<file path="config.mk">
export PLATFORM = asap7
export DESIGN_NAME = fetch_unit_flat
export DESIGN_NICKNAME = d
export VERILOG_FILES = /design/src/rtl/fetch_unit_if.sv /design/src/rtl/fetch_unit.sv /design/src/flat_wrapper.sv
export SDC_FILE = /design/constraint.sdc
export NUM_CORES = 1
export LEC_CHECK = 0
export ABC_AREA = 1
export ABC_CLOCK_PERIOD_IN_PS = 231
export CAP_MARGIN = 10
export CORE_MARGIN = 2
export CORE_UTILIZATION = 50
export CORNER = BC
export DETAILED_ROUTE_END_ITERATION = 7
export DONT_BUFFER_PORTS = 1
export GPL_ROUTABILITY_DRIVEN = 0
export PLACE_DENSITY = 0.8
export SYNTH_ARGS = -nofsm -noshare
export SYNTH_HDL_FRONTEND = slang
export SYNTH_SLANG_ARGS = --single-unit
</file>
<file path="constraint.sdc">
# times in ps, capacitances in fF
create_clock -name clk -period 231 [get_ports clk]
set_input_delay 34.65 -clock clk [delete_from_list [all_inputs] [get_ports clk]]
set_output_delay 34.65 -clock clk [all_outputs]
set_load 0.5 [all_outputs]
</file>
<file path="src/rtl/fetch_unit_if.sv">
// Handshake bundles used by fetch_unit: the instruction-memory fetch port
// and the port that hands instructions to the execute stage.

interface ifetch_if #(
  parameter int AW = 32,
  parameter int DW = 32
);
  logic          req_vld;
  logic          req_rdy;
  logic [AW-1:0] req_pc;
  logic          rsp_vld;
  logic          rsp_rdy;
  logic [DW-1:0] rsp_ir;

  modport master (
    output req_vld, req_pc, rsp_rdy,
    input  req_rdy, rsp_vld, rsp_ir
  );

  modport slave (
    input  req_vld, req_pc, rsp_rdy,
    output req_rdy, rsp_vld, rsp_ir
  );
endinterface

interface iexec_if #(
  parameter int AW = 32,
  parameter int DW = 32
);
  logic             req_vld;
  logic             req_rdy;
  logic [DW+AW-1:0] req_pkt;   // {ir, pc}
  logic [DW:0]      rsp_pkt;   // {taken, offset}, meaningful only when the instruction is accepted

  modport master (
    output req_vld, req_pkt,
    input  req_rdy, rsp_pkt
  );

  modport slave (
    input  req_vld, req_pkt,
    output req_rdy, rsp_pkt
  );
endinterface

</file>
<file path="src/rtl/fetch_unit.sv">
// Instruction fetch unit: owns the fetch PC, keeps at most one fetch in
// flight, buffers one returned instruction for execute, and redirects on a
// taken response from execute. Wrong-path fetches in flight at a redirect
// are marked killed and their response is drained and dropped.

module fetch_unit #(
  parameter int            AW       = 32,
  parameter int            DW       = 32,
  parameter logic [AW-1:0] RESET_PC = '0
) (
  input  logic      clk,
  input  logic      rst,
  ifetch_if.master  ifetch,
  iexec_if.master   iexec
);

  logic [AW-1:0] fetch_pc;
  logic [AW-1:0] flight_pc;
  logic          outst;
  logic          kill;
  logic          buf_vld;
  logic [DW-1:0] buf_ir;
  logic [AW-1:0] buf_pc;

  logic          fetch_fire;
  logic          rsp_fire;
  logic          exec_fire;
  logic          taken;
  logic          redirect;
  logic          load;
  logic [AW-1:0] offset;
  logic [AW-1:0] target;

  // Outputs are forced quiet while reset is held, even in the first reset
  // cycle when the state registers still hold pre-reset values.
  assign ifetch.req_vld = !outst && !rst;
  assign ifetch.req_pc  = rst ? RESET_PC : fetch_pc;
  assign exec_fire      = buf_vld && iexec.req_rdy && !rst;
  // A killed response is always drained; a live one only if the buffer has room.
  assign ifetch.rsp_rdy = outst && !rst && (kill || !buf_vld || exec_fire);
  assign iexec.req_vld  = buf_vld && !rst;
  assign iexec.req_pkt  = rst ? '0 : {buf_ir, buf_pc};

  assign fetch_fire = ifetch.req_vld && ifetch.req_rdy;
  assign rsp_fire   = ifetch.rsp_vld && ifetch.rsp_rdy;
  assign taken      = iexec.rsp_pkt[DW];
  assign offset     = iexec.rsp_pkt[AW-1:0];
  assign redirect   = exec_fire && taken;
  assign target     = buf_pc + offset;
  // A response arriving alongside a redirect is wrong-path and is discarded.
  assign load       = rsp_fire && !kill && !redirect;

  // Fetch PC and outstanding/kill tracking.
  always_ff @(posedge clk) begin
    if (rst) begin
      fetch_pc  <= RESET_PC;
      flight_pc <= RESET_PC;
      outst     <= 1'b0;
      kill      <= 1'b0;
    end else begin
      if (redirect)
        fetch_pc <= target;
      else if (fetch_fire)
        fetch_pc <= fetch_pc + AW'(4);

      if (fetch_fire)
        flight_pc <= fetch_pc;

      // fetch fire needs outst=0 and rsp fire needs outst=1, so they never coincide
      if (fetch_fire)
        outst <= 1'b1;
      else if (rsp_fire)
        outst <= 1'b0;

      if (redirect && (fetch_fire || (outst && !rsp_fire)))
        kill <= 1'b1;
      else if (rsp_fire)
        kill <= 1'b0;
    end
  end

  // One-entry instruction buffer toward execute.
  always_ff @(posedge clk) begin
    if (rst) begin
      buf_vld <= 1'b0;
      buf_ir  <= '0;
      buf_pc  <= '0;
    end else begin
      if (load) begin
        buf_vld <= 1'b1;
        buf_ir  <= ifetch.rsp_ir;
        buf_pc  <= flight_pc;
      end else if (exec_fire) begin
        buf_vld <= 1'b0;
      end
    end
  end

endmodule

</file>
<file path="src/flat_wrapper.sv">
// flat-port wrapper written by rule: the top's interface ports become plain ports
module fetch_unit_flat 
#(
  parameter int            AW       = 32,
  parameter int            DW       = 32,
  parameter logic [AW-1:0] RESET_PC = '0
)
  (clk, rst, ifetch_req_vld, ifetch_req_pc, ifetch_rsp_rdy, ifetch_req_rdy, ifetch_rsp_vld, ifetch_rsp_ir, iexec_req_vld, iexec_req_pkt, iexec_req_rdy, iexec_rsp_pkt);
  ifetch_if #(.AW(AW), .DW(DW)) ifetch_i ();
  iexec_if #(.AW(AW), .DW(DW)) iexec_i ();
  input  logic clk;
  input  logic rst;
  output wire logic [$bits(ifetch_i.req_vld)-1:0] ifetch_req_vld;
  output wire logic [$bits(ifetch_i.req_pc)-1:0] ifetch_req_pc;
  output wire logic [$bits(ifetch_i.rsp_rdy)-1:0] ifetch_rsp_rdy;
  input wire logic [$bits(ifetch_i.req_rdy)-1:0] ifetch_req_rdy;
  input wire logic [$bits(ifetch_i.rsp_vld)-1:0] ifetch_rsp_vld;
  input wire logic [$bits(ifetch_i.rsp_ir)-1:0] ifetch_rsp_ir;
  output wire logic [$bits(iexec_i.req_vld)-1:0] iexec_req_vld;
  output wire logic [$bits(iexec_i.req_pkt)-1:0] iexec_req_pkt;
  input wire logic [$bits(iexec_i.req_rdy)-1:0] iexec_req_rdy;
  input wire logic [$bits(iexec_i.rsp_pkt)-1:0] iexec_rsp_pkt;
  assign ifetch_req_vld = ifetch_i.req_vld;
  assign ifetch_req_pc = ifetch_i.req_pc;
  assign ifetch_rsp_rdy = ifetch_i.rsp_rdy;
  assign ifetch_i.req_rdy = ifetch_req_rdy;
  assign ifetch_i.rsp_vld = ifetch_rsp_vld;
  assign ifetch_i.rsp_ir = ifetch_rsp_ir;
  assign iexec_req_vld = iexec_i.req_vld;
  assign iexec_req_pkt = iexec_i.req_pkt;
  assign iexec_i.req_rdy = iexec_req_rdy;
  assign iexec_i.rsp_pkt = iexec_rsp_pkt;
  fetch_unit #(.AW(AW), .DW(DW), .RESET_PC(RESET_PC)) u_core (.clk(clk), .rst(rst), .ifetch(ifetch_i), .iexec(iexec_i));
endmodule
</file>
<file path="asap7_excerpts/config.mk">
# From asap7/config.mk (excerpt)
# The design's config.mk overrides what is set with ?=.
export DONT_USE_CELLS          = *x1p*_ASAP7* *xp*_ASAP7*
export DONT_USE_CELLS          += SDF* ICG*
export PLACE_DENSITY ?= 0.60
export MIN_ROUTING_LAYER       ?= M2
export MIN_CLK_ROUTING_LAYER   ?= M4
export MAX_ROUTING_LAYER       ?= M7
</file>
<file path="asap7_excerpts/tech.lef">
# From asap7/lef/asap7_tech_1x_201209.lef (excerpt)
LAYER M1
  TYPE ROUTING ;
  DIRECTION VERTICAL ;
  PITCH 0.036 ;
  WIDTH 0.018 ;
END M1
LAYER M2
  TYPE ROUTING ;
  DIRECTION HORIZONTAL ;
  WIDTH 0.018 ;
  PITCH 0.045 0.036 ;
END M2
LAYER M3
  TYPE ROUTING ;
  DIRECTION VERTICAL ;
  PITCH 0.036 ;
  WIDTH 0.018 ;
END M3
LAYER M4
  TYPE ROUTING ;
  DIRECTION HORIZONTAL ;
  PITCH 0.048 ;
  WIDTH 0.024 ;
END M4
LAYER M5
  TYPE ROUTING ;
  DIRECTION VERTICAL ;
  PITCH 0.048 ;
  WIDTH 0.024 ;
END M5
LAYER M6
  TYPE ROUTING ;
  DIRECTION HORIZONTAL ;
  PITCH 0.064 ;
  WIDTH 0.032 ;
END M6
LAYER M7
  TYPE ROUTING ;
  DIRECTION VERTICAL ;
  PITCH 0.064 ;
  WIDTH 0.032 ;
  TYPE ROUTING ;
  DIRECTION VERTICAL ;
END M7
# From asap7/lef/asap7sc7p5t_28_R_1x_220121a.lef (excerpt)
SITE asap7sc7p5t
  CLASS CORE ;
  SIZE 0.054 BY 0.270 ;
END asap7sc7p5t
</file>
<file path="asap7_excerpts/setRC.tcl">
# From asap7/setRC.tcl (excerpt)
# Resistance in kohm and capacitance in fF, per um of wire. Final timing uses extracted values instead.
set_layer_rc -layer M2 -resistance 4.62311E-02 -capacitance 1.84542E-01
set_layer_rc -layer M3 -resistance 3.63251E-02 -capacitance 1.53955E-01
set_layer_rc -layer M4 -resistance 2.03083E-02 -capacitance 1.89434E-01
set_layer_rc -layer M5 -resistance 1.93005E-02 -capacitance 1.71593E-01
set_layer_rc -layer M6 -resistance 1.18619E-02 -capacitance 1.76146E-01
set_layer_rc -layer M7 -resistance 1.25311E-02 -capacitance 1.47030E-01
set_wire_rc -signal -resistance 3.23151E-02 -capacitance 1.73323E-01
set_wire_rc -clock -resistance 5.13971E-02 -capacitance 1.44549E-01
</file>
<file path="asap7_excerpts/cells.lib">
/* Excerpt of the cell library that the flow read, with its values unchanged. Cells: for some kinds
   of gate, the type with the most instances after synthesis of run 1. It also covers part of the
   worst setup path after layout of run 1. Delay tables are given for some arcs of that path, cut to
   the rows and columns near its slews and loads. The other tables are samples, cut to their first
   index points. Units and nominal conditions, the same in each file, are given once. Other cells,
   attributes and tables are omitted. */
/* asap7/lib/NLDM/asap7sc7p5t_AO_RVT_FF_nldm_211120.lib.gz */
library (asap7sc7p5t_AO_RVT_FF_nldm_211120) {
  delay_model : table_lookup;
  capacitive_load_unit (1,ff);
  leakage_power_unit : "1pW";
  time_unit : "1ps";
  voltage_unit : "1V";
  input_threshold_pct_fall : 50;
  input_threshold_pct_rise : 50;
  nom_temperature : 0;
  nom_voltage : 0.77;
  output_threshold_pct_fall : 50;
  output_threshold_pct_rise : 50;
  slew_lower_threshold_pct_fall : 10;
  slew_lower_threshold_pct_rise : 10;
  slew_upper_threshold_pct_fall : 90;
  slew_upper_threshold_pct_rise : 90;
  operating_conditions (PVT_0P77V_0C) {
    process : 1;
    temperature : 0;
    voltage : 0.77;
  }
  cell (AOI21x1_ASAP7_75t_R) {
    area : 0.11664;
    leakage_power () {
      value : 80.7926;
    }
    pin (Y) {
      direction : output;
      function : "(!A1 * !B) + (!A2 * !B)";
    }
    pin (A1) {
      direction : input;
      capacitance : 1.23979;
    }
    pin (A2) {
      direction : input;
      capacitance : 1.08977;
    }
    pin (B) {
      direction : input;
      capacitance : 1.24162;
    }
  }
}
/* asap7/lib/NLDM/asap7sc7p5t_INVBUF_RVT_FF_nldm_220122.lib.gz */
library (asap7sc7p5t_INVBUF_RVT_FF_nldm_211120) {
  cell (INVx1_ASAP7_75t_R) {
    area : 0.04374;
    leakage_power () {
      value : 32.6162;
    }
    pin (Y) {
      direction : output;
      function : "!A";
    }
    pin (A) {
      direction : input;
      capacitance : 0.683716;
    }
  }
}
/* asap7/lib/NLDM/asap7sc7p5t_OA_RVT_FF_nldm_211120.lib.gz */
library (asap7sc7p5t_OA_RVT_FF_nldm_211120) {
  lu_table_template (delay_template_7x7_x1) {
    variable_1 : input_net_transition;
    variable_2 : total_output_net_capacitance;
  }
  cell (OAI21x1_ASAP7_75t_R) {
    area : 0.11664;
    pin (Y) {
      direction : output;
      function : "(!A1 * !A2) + (!B)";
      timing () {
        related_pin : "A1";
        timing_sense : negative_unate;
        timing_type : combinational;
        cell_fall (delay_template_7x7_x1) {
          index_1 ("20, 40, 80");
          index_2 ("1.44, 2.88, 5.76, 11.52");
          values ( \
            "9.48916, 12.9308, 18.9553, 30.5535", \
            "11.4134, 15.4485, 22.4005, 34.5899", \
            "13.7112, 18.9404, 27.3377, 41.3182" \
          );
        }
      }
    }
    pin (A1) {
      direction : input;
      capacitance : 1.23921;
    }
    pin (A2) {
      direction : input;
      capacitance : 1.07892;
    }
    pin (B) {
      direction : input;
      capacitance : 1.37889;
    }
  }
}
/* asap7/lib/NLDM/asap7sc7p5t_SIMPLE_RVT_FF_nldm_211120.lib.gz */
library (asap7sc7p5t_SIMPLE_RVT_FF_nldm_250407) {
  lu_table_template (delay_template_7x7) {
    variable_1 : input_net_transition;
    variable_2 : total_output_net_capacitance;
  }
  power_lut_template (power_template_7x7) {
    variable_1 : input_transition_time;
    variable_2 : total_output_net_capacitance;
  }
  cell (NAND2x1_ASAP7_75t_R) {
    area : 0.08748;
    cell_leakage_power : 73.0228;
    leakage_power () {
      value : 73.0228;
    }
    pin (Y) {
      direction : output;
      function : "(!A) + (!B)";
      timing () {
        related_pin : "B";
        timing_sense : negative_unate;
        timing_type : combinational;
        cell_rise (delay_template_7x7) {
          index_1 ("5, 10, 20");
          index_2 ("1.44, 2.88, 5.76");
          values ( \
            "8.31209, 12.2772, 19.9626", \
            "9.91639, 13.8902, 21.6295", \
            "12.84, 17.2648, 25.0184" \
          );
        }
      }
    }
    pin (A) {
      direction : input;
      capacitance : 1.07898;
    }
    pin (B) {
      direction : input;
      capacitance : 1.08055;
    }
  }
  cell (NOR2x1_ASAP7_75t_R) {
    area : 0.08748;
    cell_leakage_power : 45.8729;
    leakage_power () {
      value : 45.8729;
    }
    pin (Y) {
      direction : output;
      function : "(!A * !B)";
      timing () {
        related_pin : "B";
        timing_sense : negative_unate;
        timing_type : combinational;
        cell_fall (delay_template_7x7) {
          index_1 ("10, 20");
          index_2 ("0.72, 1.44");
          values ( \
            "7.09374, 9.07232", \
            "8.81029, 11.4265" \
          );
        }
      }
      internal_power () {
        related_pin : "B";
        rise_power (power_template_7x7) {
          index_1 ("5, 10");
          index_2 ("0.72, 1.44, 2.88");
          values ( \
            "0.582777, 0.596245, 0.607077", \
            "0.567803, 0.578972, 0.593691" \
          );
        }
      }
    }
    pin (A) {
      direction : input;
      capacitance : 1.08944;
    }
    pin (B) {
      direction : input;
      capacitance : 1.10419;
    }
  }
}
/* asap7/lib/NLDM/asap7sc7p5t_SEQ_RVT_FF_nldm_220123.lib */
library (asap7sc7p5t_SEQ_RVT_FF_nldm_220123) {
  lu_table_template (delay_template_7x7) {
    variable_1 : input_net_transition;
    variable_2 : total_output_net_capacitance;
  }
  cell (DFFHQNx1_ASAP7_75t_R) {
    area : 0.2916;
    pin (QN) {
      direction : output;
      function : "IQN";
      timing () {
        related_pin : "CLK";
        timing_sense : non_unate;
        timing_type : rising_edge;
        cell_rise (delay_template_7x7) {
          index_1 ("5, 10, 20");
          index_2 ("1.44, 2.88");
          values ( \
            "37.0862, 42.5329", \
            "38.6193, 44.0722", \
            "41.225, 46.6707" \
          );
        }
      }
    }
    pin (CLK) {
      direction : input;
      capacitance : 0.52201;
    }
    pin (D) {
      direction : input;
      capacitance : 0.62135;
    }
    ff (IQN,IQNN) {
      clocked_on : "CLK";
      next_state : "!D";
    }
  }
}
</file>
* Cells and area after synthesis of run 1, for the excerpt's cell types
Cells by type:
- NOR2x1 | count 220, area of all instances 19.246 sq um
- AOI21x1 | count 163, area of all instances 19.012 sq um
- NAND2x1 | count 156, area of all instances 13.647 sq um
- INVx1 | count 144, area of all instances 6.299 sq um
- DFFHQNx1 | count 131, area of all instances 38.200 sq um
- OAI21x1 | count 96, area of all instances 11.197 sq um
- types not in the excerpt (31) | count 378, area of all instances 41.538 sq um
- all cells | count 1288, area of all instances 149.139 sq um

* Cell delays on the worst setup path of the routed design of run 1
Extracted parasitics: loads include the wires, and delays are computed at the effective capacitance, not at the whole load.
Start of the path: path kind register -> register, clock arrival at the launching flip-flop 63.2 ps
Arcs:
- DFFHQNx1 | pins CLK to QN, transitions rise to rise, input wire delay 0.0 ps, slew at the input 13.5 ps, fanout 2, load capacitance 1.58 fF, arc delay 40.0 ps
- INVx1 | pins A to Y, transitions rise to fall, input wire delay 0.1 ps, slew at the input 18.1 ps, fanout 2, load capacitance 1.90 fF, arc delay 11.0 ps
- NAND2x1 | pins B to Y, transitions fall to rise, input wire delay 0.1 ps, slew at the input 14.1 ps, fanout 2, load capacitance 1.58 fF, arc delay 11.5 ps
- INVx1 | pins A to Y, transitions rise to fall, input wire delay 0.1 ps, slew at the input 13.9 ps, fanout 1, load capacitance 2.07 fF, arc delay 10.4 ps
- FAx1 | pins A to CON, transitions fall to rise, input wire delay 0.1 ps, slew at the input 13.7 ps, fanout 2, load capacitance 2.21 fF, arc delay 24.0 ps
- BUFx3 | pins A to Y, transitions rise to rise, input wire delay 0.2 ps, slew at the input 40.8 ps, fanout 2, load capacitance 2.38 fF, arc delay 20.6 ps
- INVx2 | pins A to Y, transitions rise to fall, input wire delay 0.2 ps, slew at the input 9.2 ps, fanout 1, load capacitance 1.26 fF, arc delay 5.1 ps
- NAND2x1 | pins B to Y, transitions fall to rise, input wire delay 0.1 ps, slew at the input 5.7 ps, fanout 2, load capacitance 2.24 fF, arc delay 10.6 ps
- NOR2x1 | pins B to Y, transitions rise to fall, input wire delay 0.2 ps, slew at the input 18.5 ps, fanout 1, load capacitance 1.19 fF, arc delay 10.1 ps
- OAI21x1 | pins A2 to Y, transitions fall to rise, input wire delay 0.1 ps, slew at the input 11.1 ps, fanout 2, load capacitance 2.75 fF, arc delay 14.2 ps
- OAI21x1 | pins A1 to Y, transitions rise to fall, input wire delay 0.4 ps, slew at the input 22.4 ps, fanout 3, load capacitance 4.16 fF, arc delay 15.7 ps
- XOR2x2 | pins B to Y, transitions fall to fall, input wire delay 0.2 ps, slew at the input 27.9 ps, fanout 1, load capacitance 1.25 fF, arc delay 23.5 ps
- OAI21x1 | pins A2 to Y, transitions fall to rise, input wire delay 0.1 ps, slew at the input 8.3 ps, fanout 1, load capacitance 0.79 fF, arc delay 8.6 ps
- OA21x2 | pins B to Y, transitions rise to rise, input wire delay 0.1 ps, slew at the input 16.4 ps, fanout 1, load capacitance 0.71 fF, arc delay 17.0 ps
End of the path: data arrival time 287.5 ps, data required time 285.4 ps, path slack -2.2 ps

==> flow_metrics.tcl, run 1 <==
set metrics [dict create \
    die_height_um 21.3 \
    combPwrFrac_pct 23.2 \
    slew_headroom_pct 40.6 \
    synth_area_per_cell_um2 0.116 \
    dp_cells 1420 \
    initial_core_util_pct 51.1 \
    htreeDepth 4 \
    cpMostUsedCell "OAI21x1" \
    insertedDiodeCount 0 \
    numCtsBuffers 17 \
    yosys.cell_types.count 37 \
    clk_pin_slew_ps 14 \
    final_nets 1494 \
    hold_viol 0 \
    cts_tree "built" \
    endpoint_kind "flop" \
    ys_ff_latch 131 \
    crit_chain "INVx1 > NAND2x1 > INVx1 > FAx1 > BUFx3 > INVx2 > NAND2x1 > NOR2x1 > OAI21x1 > OAI21x1 > XOR2x2 > OAI21x1 > OA21x2" \
    fin_cells 1562 \
    finalCritPeriodShare_pct 101 \
    outcome "finished with violations" \
    first_global_vias 10765 \
    dpl_cell_area_um2 154 \
    overflow 0 \
    grt_usage_pct 10.3 \
    synth_top_cells_by_count "220 x NOR2x1, 163 x AOI21x1, 156 x NAND2x1, 144 x INVx1, 131 x DFFHQNx1" \
    core_area_um2 292 \
    ant_nets 0 \
    clock_path_buffers 2 \
    numPortBuffers 0 \
    worstSetupPathType "reg -> reg" \
    power_per_cell_area_nw_per_um2 15800 \
    synth_top_area_share_pct 25.6 \
    insertion_delay_ps 64 \
    leakage_nw 110 \
    drive_gt1_share_pct 27.4 \
    drt_wl_total_mm 3.93 \
    setup_violations 3 \
    viasPerCell 7.39 \
    synthTopCellsByArea "DFFHQNx1 26%, NOR2x1 13%, AOI21x1 13%, NAND2x1 9.2%, OAI21x1 7.5%" \
    dp_hpwl_mm 2.96 \
    tightest_slew_ps 190 \
    cts_sinks 131 \
    maxCapViolCount 0 \
    skew_ps 4.68 \
    die-area_um2 452 \
    slowest_stage "DFFHQNx1" \
    synthCells 1288 \
    async_flop_share_pct 0 \
    first_pass_iters 4 \
    wire_per_inst_um 2.52 \
    critPathLaunchType "flop" \
    cp.arrival_ps 288 \
    crit_family "compound AO/OA/AOI/OAI gates" \
    cp_max_fo 3 \
    synthesis.area_um2 149 \
    first_iter_violations 209 \
    grt_max_degree 99 \
    seq_power_share_pct 37.2 \
    setup_ws_ps -2.17 \
    vias 11545 \
    cell_internal_pwr_mw 1.82 \
    ir_drop_mv 8.25 \
    fin_crit_ps 233 \
    p_switching_mw 0.866 \
    synth_largest_area_cell "DFFHQNx1" \
    io_pins 169 \
    violations "setup timing" \
    utilization_pct 58.2 \
    switching_share_pct 32.3 \
    ys_warn_count 1 \
    syn_to_final_growth_pct 14.0 \
    nFillCells 1478 \
    hold_class "in -> reg" \
    drc_errors 0 \
    fp-row-count 63 \
    max_stage_delay_ps 40 \
    path_buf_inv 4 \
    grt_pass1_wl_mm 5.94 \
    rsz0062_at_grt "true" \
    slew_violations 0 \
    fmax_mhz 4290 \
    holdWs_ps 2.78 \
    clkPwrFrac_pct 39.6 \
    synth.most_common_cell "NOR2x1" \
    ys_seq_area_share_pct 25.6 \
    cts_root_buf "BUFx4" \
    synth.net_count 1359 \
    ys.flop_type "DFFHQNx1" \
    die_x_um 21.3 \
    cp.required_ps 285 \
    design_area_um2 170 \
]
[path summary, 6_finish.rpt]
kind / start / to / slack [ps] / depth (start not counted)
min: iexec_rsp_pkt[17] / u_core.fetch_pc[17] / 3 / 4
max: u_core.buf_pc[0] / u_core.fetch_pc[10] / -2 / 13
min reg2reg: u_core.flight_pc[31] / u_core.buf_pc[31] / 35 / 1
max reg2reg: u_core.buf_pc[0] / u_core.fetch_pc[10] / -2 / 13
[kinds of logic (layout without fill, tap and decap cells)]
family | Yosys count | count (layout) | synth area share [%]
DFF | 131 | 131 | 25.6
xor gates and xnor gates | 62 | 62 | 6.69
AOI/OAI and AO/OA | 422 | 422 | 31.1
buffers and inverters | 220 | 368 | 8.35
adders and majority gates | 1 | 1 | 0.137
and+or+nand+nor | 452 | 452 | 28.1
[power groups by stage]
stage | Combinational [mW] | Sequential, mW | Clock (mW)
6_report | 0.624 | 0.997 | 1.06
3_5_place_dp | 0.569 | 1.02 | 0
4_1_cts | 0.616 | 0.997 | 1.07
3_3_place_gp | 0.565 | 1.02 | 0
2_1_floorplan | 0.514 | 1.02 | 0
5_1_grt | 0.650 | 1.00 | 1.09
[cells in the final DEF (no fill, tap or decap), types with 25 or more instances in the layout]
master | netlist | final
NOR2x1 | 220 | 220
AOI21x1 | 163 | 163
NAND2x1 | 156 | 155
INVx1 | 144 | 143
DFFHQNx1 | 131 | 130
BUFx2 | 41 | 104
OAI21x1 | 96 | 96
AO21x1 | 95 | 95
BUFx3 | 20 | 70
XOR2x2 | 41 | 41
OA211x2 | 37 | 37
OA21x2 | 25 | 25
[flip-flops by register name, indices dropped and copies added, names as in the netlist]
name	count
u_core.buf_ir	32
u_core.buf_pc	32
u_core.fetch_pc	32
u_core.flight_pc	32
u_core.buf_vld	1
u_core.kill	1
u_core.outst	1
[worst min-delay path, delay by kind of cell]
family	cells	cell delay (ps)
compound gates	3	24
xor+xnor	1	18
[per-layer routing]
metal | up-vias | GRT usage, % | wire, µm
M1 | 4432 | - | -
M2 | 6194 | 21.4 | 1300
M3 | 790 | 21.5 | 1940
M4 | 125 | 4.56 | 541
M5 | 4 | 2.64 | 144
M6 | 0 | 0 | 4
M7 | - | 0 | 0
[final cells by class]
class                      instances  area [µm²]  share of cell area, %
clock buffer                      20        4.48                   2.63
clock inverter                    12        3.12                   1.84
inverter                         152        6.79                   4.00
multi-input combinational        937        98.5                   58.0
sequential                       131        38.2                   22.5
tap                              126        3.67                   2.16
timing repair buffer             184        15.2                   8.92
[through the flow]
step,power (mW),setup TNS (ps),setup slack [ps]
floorplan,1.53,-13.4,-6.13
global placement,1.59,0,0.669
detailed placement,1.59,-0.785,-0.401
CTS,2.68,0,0.184
global route,2.74,-85.4,-10.8
finish,2.68,-5.16,-2.17
[what timing repair did]
action | CTS | global route
pin swaps | 1 | 22
hold buffers | 95 | 9
setup endpoints to repair | 2 | 12
setup buffers | 0 | 6
gates resized for setup | 0 | 3
endpoints found under the hold margin | 71 | 9
Power figures use the tool's default switching activity.
==> inputs of run 2 (changes only) <==
PLACE_DENSITY = not set   (was 0.8)
PLACE_DENSITY_LB_ADDON = 0.05   (was not set)
==> run 2 against run 1 <==
Compared with the run above:
- the flow now finishes without violations
- cell count hardly changed
- clock power hardly changed
- final area is 1.0% lower
- clock-buffer cell count is 5 higher
- sequential power hardly changed
- first-iteration DRC count is 10% lower
- die area stayed put
- non-clock buffer count is 1 lower
- critical path type unchanged
==> flow_metrics.tcl, run 2 (same netlist as run 1, synthesis figures left out) <==
set metrics [dict create \
    outcome "finished, final reports clean" \
    initial_core_util_pct 51.1 \
    fin_setup_tns_ps 0 \
    core_area_um2 292 \
    critPathLaunchType "flop" \
    worstSetupStartpoint "u_core.buf_pc[0]" \
    hold_viol 0 \
    first_iter_violations 188 \
    final_common_cell "NOR2x1" \
    leakage_nw 111 \
    first_pass_iters 4 \
    r2r_setup_slack_ps 2 \
    cell_internal_pwr_mw 1.84 \
    power_per_cell_area_nw_per_um2 15800 \
    hold_class "in -> reg" \
    clk_pin_slew_ps 14 \
    skew_ps 4.43 \
    worstSetupPathType "reg -> reg" \
    cts_sinks 131 \
    fp-row-count 63 \
    final_nets 1493 \
    endpoint_kind "flop" \
    numCtsBuffers 17 \
    p_total_mw 2.65 \
    dp_cells 1433 \
    switching_share_pct 30.5 \
    clock_path_buffers 2 \
    htreeDepth 4 \
    rsz0062_at_grt "true" \
    finalCritPeriodShare_pct 99.1 \
    first_global_vias 10450 \
    grt_max_degree 90 \
    whs_path_depth 4 \
    endpoint "u_core.fetch_pc[30]" \
    combPwrFrac_pct 23.8 \
    design_area_um2 168 \
    fmax_mhz 4370 \
    numPortBuffers 0 \
    cts_tree "built" \
    tightest_slew_ps 147 \
    dpl_cell_area_um2 155 \
    grt_usage_pct 10.5 \
    seq_power_share_pct 37.6 \
    die_x_um 21.3 \
    clkPwrFrac_pct 38.7 \
    slew_headroom_pct 53.9 \
    cp.arrival_ps 281 \
    r2r_end "u_core.fetch_pc[30]" \
    syn_to_final_growth_pct 12.8 \
    drt_wl_total_mm 4.02 \
    insertedDiodeCount 0 \
    ir_drop_mv 6.31 \
    io_pins 169 \
    cp.required_ps 283 \
    p_switching_mw 0.808 \
    fin_crit_ps 229 \
    drive_gt1_share_pct 27.3 \
    die-area_um2 452 \
    mostFrequentLayoutCells "220 x NOR2x1, 163 x AOI21x1, 155 x NAND2x1" \
    regToRegStartpoint "u_core.buf_pc[0]" \
    grt_pass1_wl_mm 5.94 \
    wire_per_inst_um 2.57 \
    cp_max_fo 3 \
    overflow 0 \
    fin_cells 1561 \
    slew_violations 0 \
    dp_hpwl_mm 3.10 \
    reg2reg_depth 13 \
    cts_root_buf "BUFx4" \
    die_height_um 21.3 \
    viasPerCell 7.34 \
    vias 11451 \
    setup_violations 0 \
    utilization_pct 57.6 \
    drc_errors 0 \
    maxCapViolCount 0 \
    insertion_delay_ps 64 \
    ant_nets 0 \
]
[run 2: timing repair]
| item | 4_1_cts | 5_1_grt |
|---|---|---|
| hold buffers | 80 | 12 |
| endpoints found under the hold margin | 84 | 12 |
| setup buffers | 0 | 4 |
| resized for setup | 0 | 2 |
| endpoints found under the setup margin | 0 | 12 |
[run 2: power groups by stage]
stage               registers [mW]  clock network, mW  logic, mW
global route                 0.998               1.06      0.658
finish                       0.995               1.03      0.630
detailed placement            1.02                  0      0.582
CTS                          0.996               1.03      0.624
global placement              1.02                  0      0.580
floorplan                     1.02                  0      0.514
[run 2: metal layers]
metal | global-route usage (%) | up-vias | routed length, µm
M1 | - | 4430 | -
M2 | 22.5 | 6311 | 1510
M3 | 21.6 | 588 | 2000
M4 | 4.10 | 122 | 377
M5 | 2.44 | 0 | 127
M6 | 0 | 0 | 0
M7 | 0 | - | 0
[run 2: worst min-delay path by stage]
stage                              startpoint                   to  slack (ps)
final                       iexec_rsp_pkt[17]  u_core.fetch_pc[17]           3
after detailed placement  u_core.flight_pc[1]     u_core.buf_pc[1]          35
after CTS                   iexec_rsp_pkt[18]  u_core.fetch_pc[18]        0.01
after global routing        ifetch_rsp_ir[20]    u_core.buf_ir[20]        0.09
after global placement    u_core.flight_pc[1]     u_core.buf_pc[1]          36
after floorplan           u_core.flight_pc[1]     u_core.buf_pc[1]          34
[run 2: worst max-delay path, cell delays in order (launching register included)]
cell      delay (ps)
DFFHQNx1          39
INVx1             11
NAND2x1           11
INVx1              9
FAx1              22
NOR2x1            19
NAND2x1           15
AOI21x1           16
NAND2x2           16
NAND2x2            8
NAND2x1           11
NAND2x1            9
OR2x2             18
AOI21x1            8
[run 2: layout make-up]
| type | instances | area (µm²) |
|---|---|---|
| Inverter | 152 | 6.79 |
| Timing Repair Buffer | 183 | 15.4 |
| Fill cell | 1738 | 124 |
| Multi-Input combinational cell | 937 | 98.5 |
| Clock buffer | 25 | 5.00 |
| Tap cell | 126 | 3.67 |
| Sequential cell | 131 | 38.2 |
| Clock inverter | 7 | 0.700 |
[run 2: stage by stage]
step,hold slack (ps),setup WS (ps)
after floorplan,34.3,-6.13
after global placement,35.6,3.29
after detailed placement,35.3,0.544
after CTS,0.0122,0.567
after global routing,0.0853,-7.35
final,3.18,2.05
==> inputs of run 3 (changes only) <==
PLACE_DENSITY = 0.7   (was not set)
PLACE_DENSITY_LB_ADDON = not set   (was 0.05)
REMOVE_ABC_BUFFERS = 1   (was not set)
==> run 3 against run 2 <==
Compared with the run above:
- utilization increased by 1.5 points
- cell count increased by 1.5%
- wire length fell by 3.6%
- power increased by 4.5%
- the run now ends with slew limit, setup timing unresolved
- largest power group unchanged
- critical path type is now in -> reg
- clock skew is 0.47 ps lower
- worst hold slack got worse by 2.2 ps
- sequential share of layout area fell by 0.55 points
- die area unchanged
- fmax decreased by 15%
- largest cell class unchanged
- setup slack worse by 40 ps
- global-route usage fell by 0.34 points
==> flow_metrics.tcl, run 3 (same netlist as run 1, synthesis figures left out) <==
set metrics [dict create \
    worstSetupPathType "in -> reg" \
    power_per_cell_area_nw_per_um2 16000 \
    dpl_worst_slack_ps -20.7 \
    rsz0062_at_grt "true" \
    numPortBuffers 0 \
    endpoint_kind "flop" \
    final_nets 1517 \
    setup_ws_ps -37.8 \
    insertion_delay_ps 63 \
    max_stage_delay_ps 28 \
    grt_max_degree 122 \
    slowest_stage "CKINVDCx8" \
    cpMostUsedCell "NAND2x1" \
    clk_pin_slew_ps 13 \
    core_area_um2 292 \
    leakage_nw 116 \
    cp.arrival_ps 321 \
    cell_internal_pwr_mw 1.95 \
    vias 11641 \
    initial_core_util_pct 51.1 \
    cp.required_ps 283 \
    fin_crit_ps 269 \
    first_pass_iters 4 \
    grt_usage_pct 10.1 \
    finalCritPeriodShare_pct 116 \
    die_height_um 21.3 \
    drc_errors 0 \
    skew_ps 3.96 \
    clock_path_buffers 2 \
    htreeDepth 4 \
    crit_chain "CKINVDCx8 > AOI21x1 > NAND2x1 > AND3x1 > NAND2x2 > BUFx6f > NAND2x1 > OA211x2 > BUFx2" \
    insertedDiodeCount 0 \
    seq_power_share_pct 35.9 \
    cp_max_fo 121 \
    first_iter_violations 185 \
    combPwrFrac_pct 23.1 \
    slew_headroom_pct -10.9 \
    p_total_mw 2.77 \
    maxCapViolCount 0 \
    overflow 0 \
    cts_tree "built" \
    violations "slew limit, setup timing" \
    grt_pass1_wl_mm 5.81 \
    viasPerCell 7.34 \
    ant_nets 0 \
    utilization_pct 59.1 \
    dpl_cell_area_um2 158 \
    die_x_um 21.3 \
    slew_violations 50 \
    outcome "finished with violations" \
    p_switching_mw 0.819 \
    design_area_um2 173 \
    clkPwrFrac_pct 41.0 \
    tightest_slew_ps 355 \
    syn_to_final_growth_pct 15.7 \
    fmax_mhz 3720 \
    final_common_cell "NOR2x1" \
    fp-row-count 63 \
    first_global_vias 10556 \
    drive_gt1_share_pct 28.7 \
    hold_viol 0 \
    switching_share_pct 29.6 \
    ir_drop_mv 7.20 \
    hold_class "in -> reg" \
    cts_root_buf "BUFx4" \
    dp_hpwl_mm 2.96 \
    critPathLaunchType "input pin" \
    cts_sinks 131 \
    drt_wl_total_mm 3.87 \
    fin_setup_tns_ps -2083 \
    mostFrequentLayoutCells "220 x NOR2x1, 163 x AOI21x1, 153 x NAND2x1" \
    die-area_um2 452 \
    numCtsBuffers 17 \
    io_pins 169 \
    setup_violations 119 \
    wire_per_inst_um 2.44 \
]
-- run 3: cell count changes in the layout (fill, tap and decap cells not counted), sizes merged --
cell     before  now
CKINVDC       0    4
BUF         208  231
INV         159  156
-- run 3: path summary, 6_finish.rpt --
check | from | slack [ps] | cells past startpoint | to
setup / recovery | rst | -38 | 9 | u_core.buf_ir[9]
hold / removal | rst | 1 | 3 | u_core.buf_pc[17]
setup reg to reg | u_core.buf_pc[0] | -2 | 11 | u_core.fetch_pc[16]
hold reg to reg | u_core.flight_pc[12] | 36 | 1 | u_core.buf_pc[12]
-- run 3: worst max-delay path: cells and delay by family --
kind / cells / cell delay, ps
and+or+nand+nor: 4 / 70
AOI/OAI and AO/OA: 2 / 33
buffers and inverters: 3 / 64
-- run 3: per-stage QoR --
| step | std cells | hold WS [ps] |
|---|---|---|
| floorplan | 1220 | 34.3 |
| global placement | 1455 | 35.7 |
| detailed placement | 1455 | 36.7 |
| CTS | 1573 | 0.121 |
| global route | 1585 | -2.38 |
| finish | 1585 | 0.981 |
-- run 3: cell type report --
type                       count  area (µm²)
fill                        1547         119
multi-input combinational    937        98.7
sequential                   131        38.2
timing repair buffer         207        18.0
inverter                     152        7.03
clock buffer                  24        5.61
tap                          126        3.67
clock inverter                 8        1.41
-- run 3: power groups by stage --
stage | logic (mW) | registers (mW) | clock network (mW)
floorplan | 0.466 | 1.03 | 0
global placement | 0.583 | 1.02 | 0
detailed placement | 0.587 | 1.02 | 0
CTS | 0.627 | 0.995 | 1.14
global route | 0.665 | 0.997 | 1.17
finish | 0.640 | 0.994 | 1.14
-- run 3: metal layers --
layer | part of all wire, % | wire, µm | GRT usage (%)
M6 | 0.18 | 7 | 0
M7 | 0 | 0 | 0
M4 | 14 | 529 | 5.32
M3 | 46 | 1770 | 19.5
M2 | 37 | 1440 | 22.2
M5 | 3.2 | 124 | 2.44
-- run 3: repair_timing --
action,CTS,global route
setup buffers,3,6
resized for setup,1,8
hold buffers,83,6
hold endpoints to repair,57,6
pin swaps,6,14
endpoints found under the setup margin,9,63
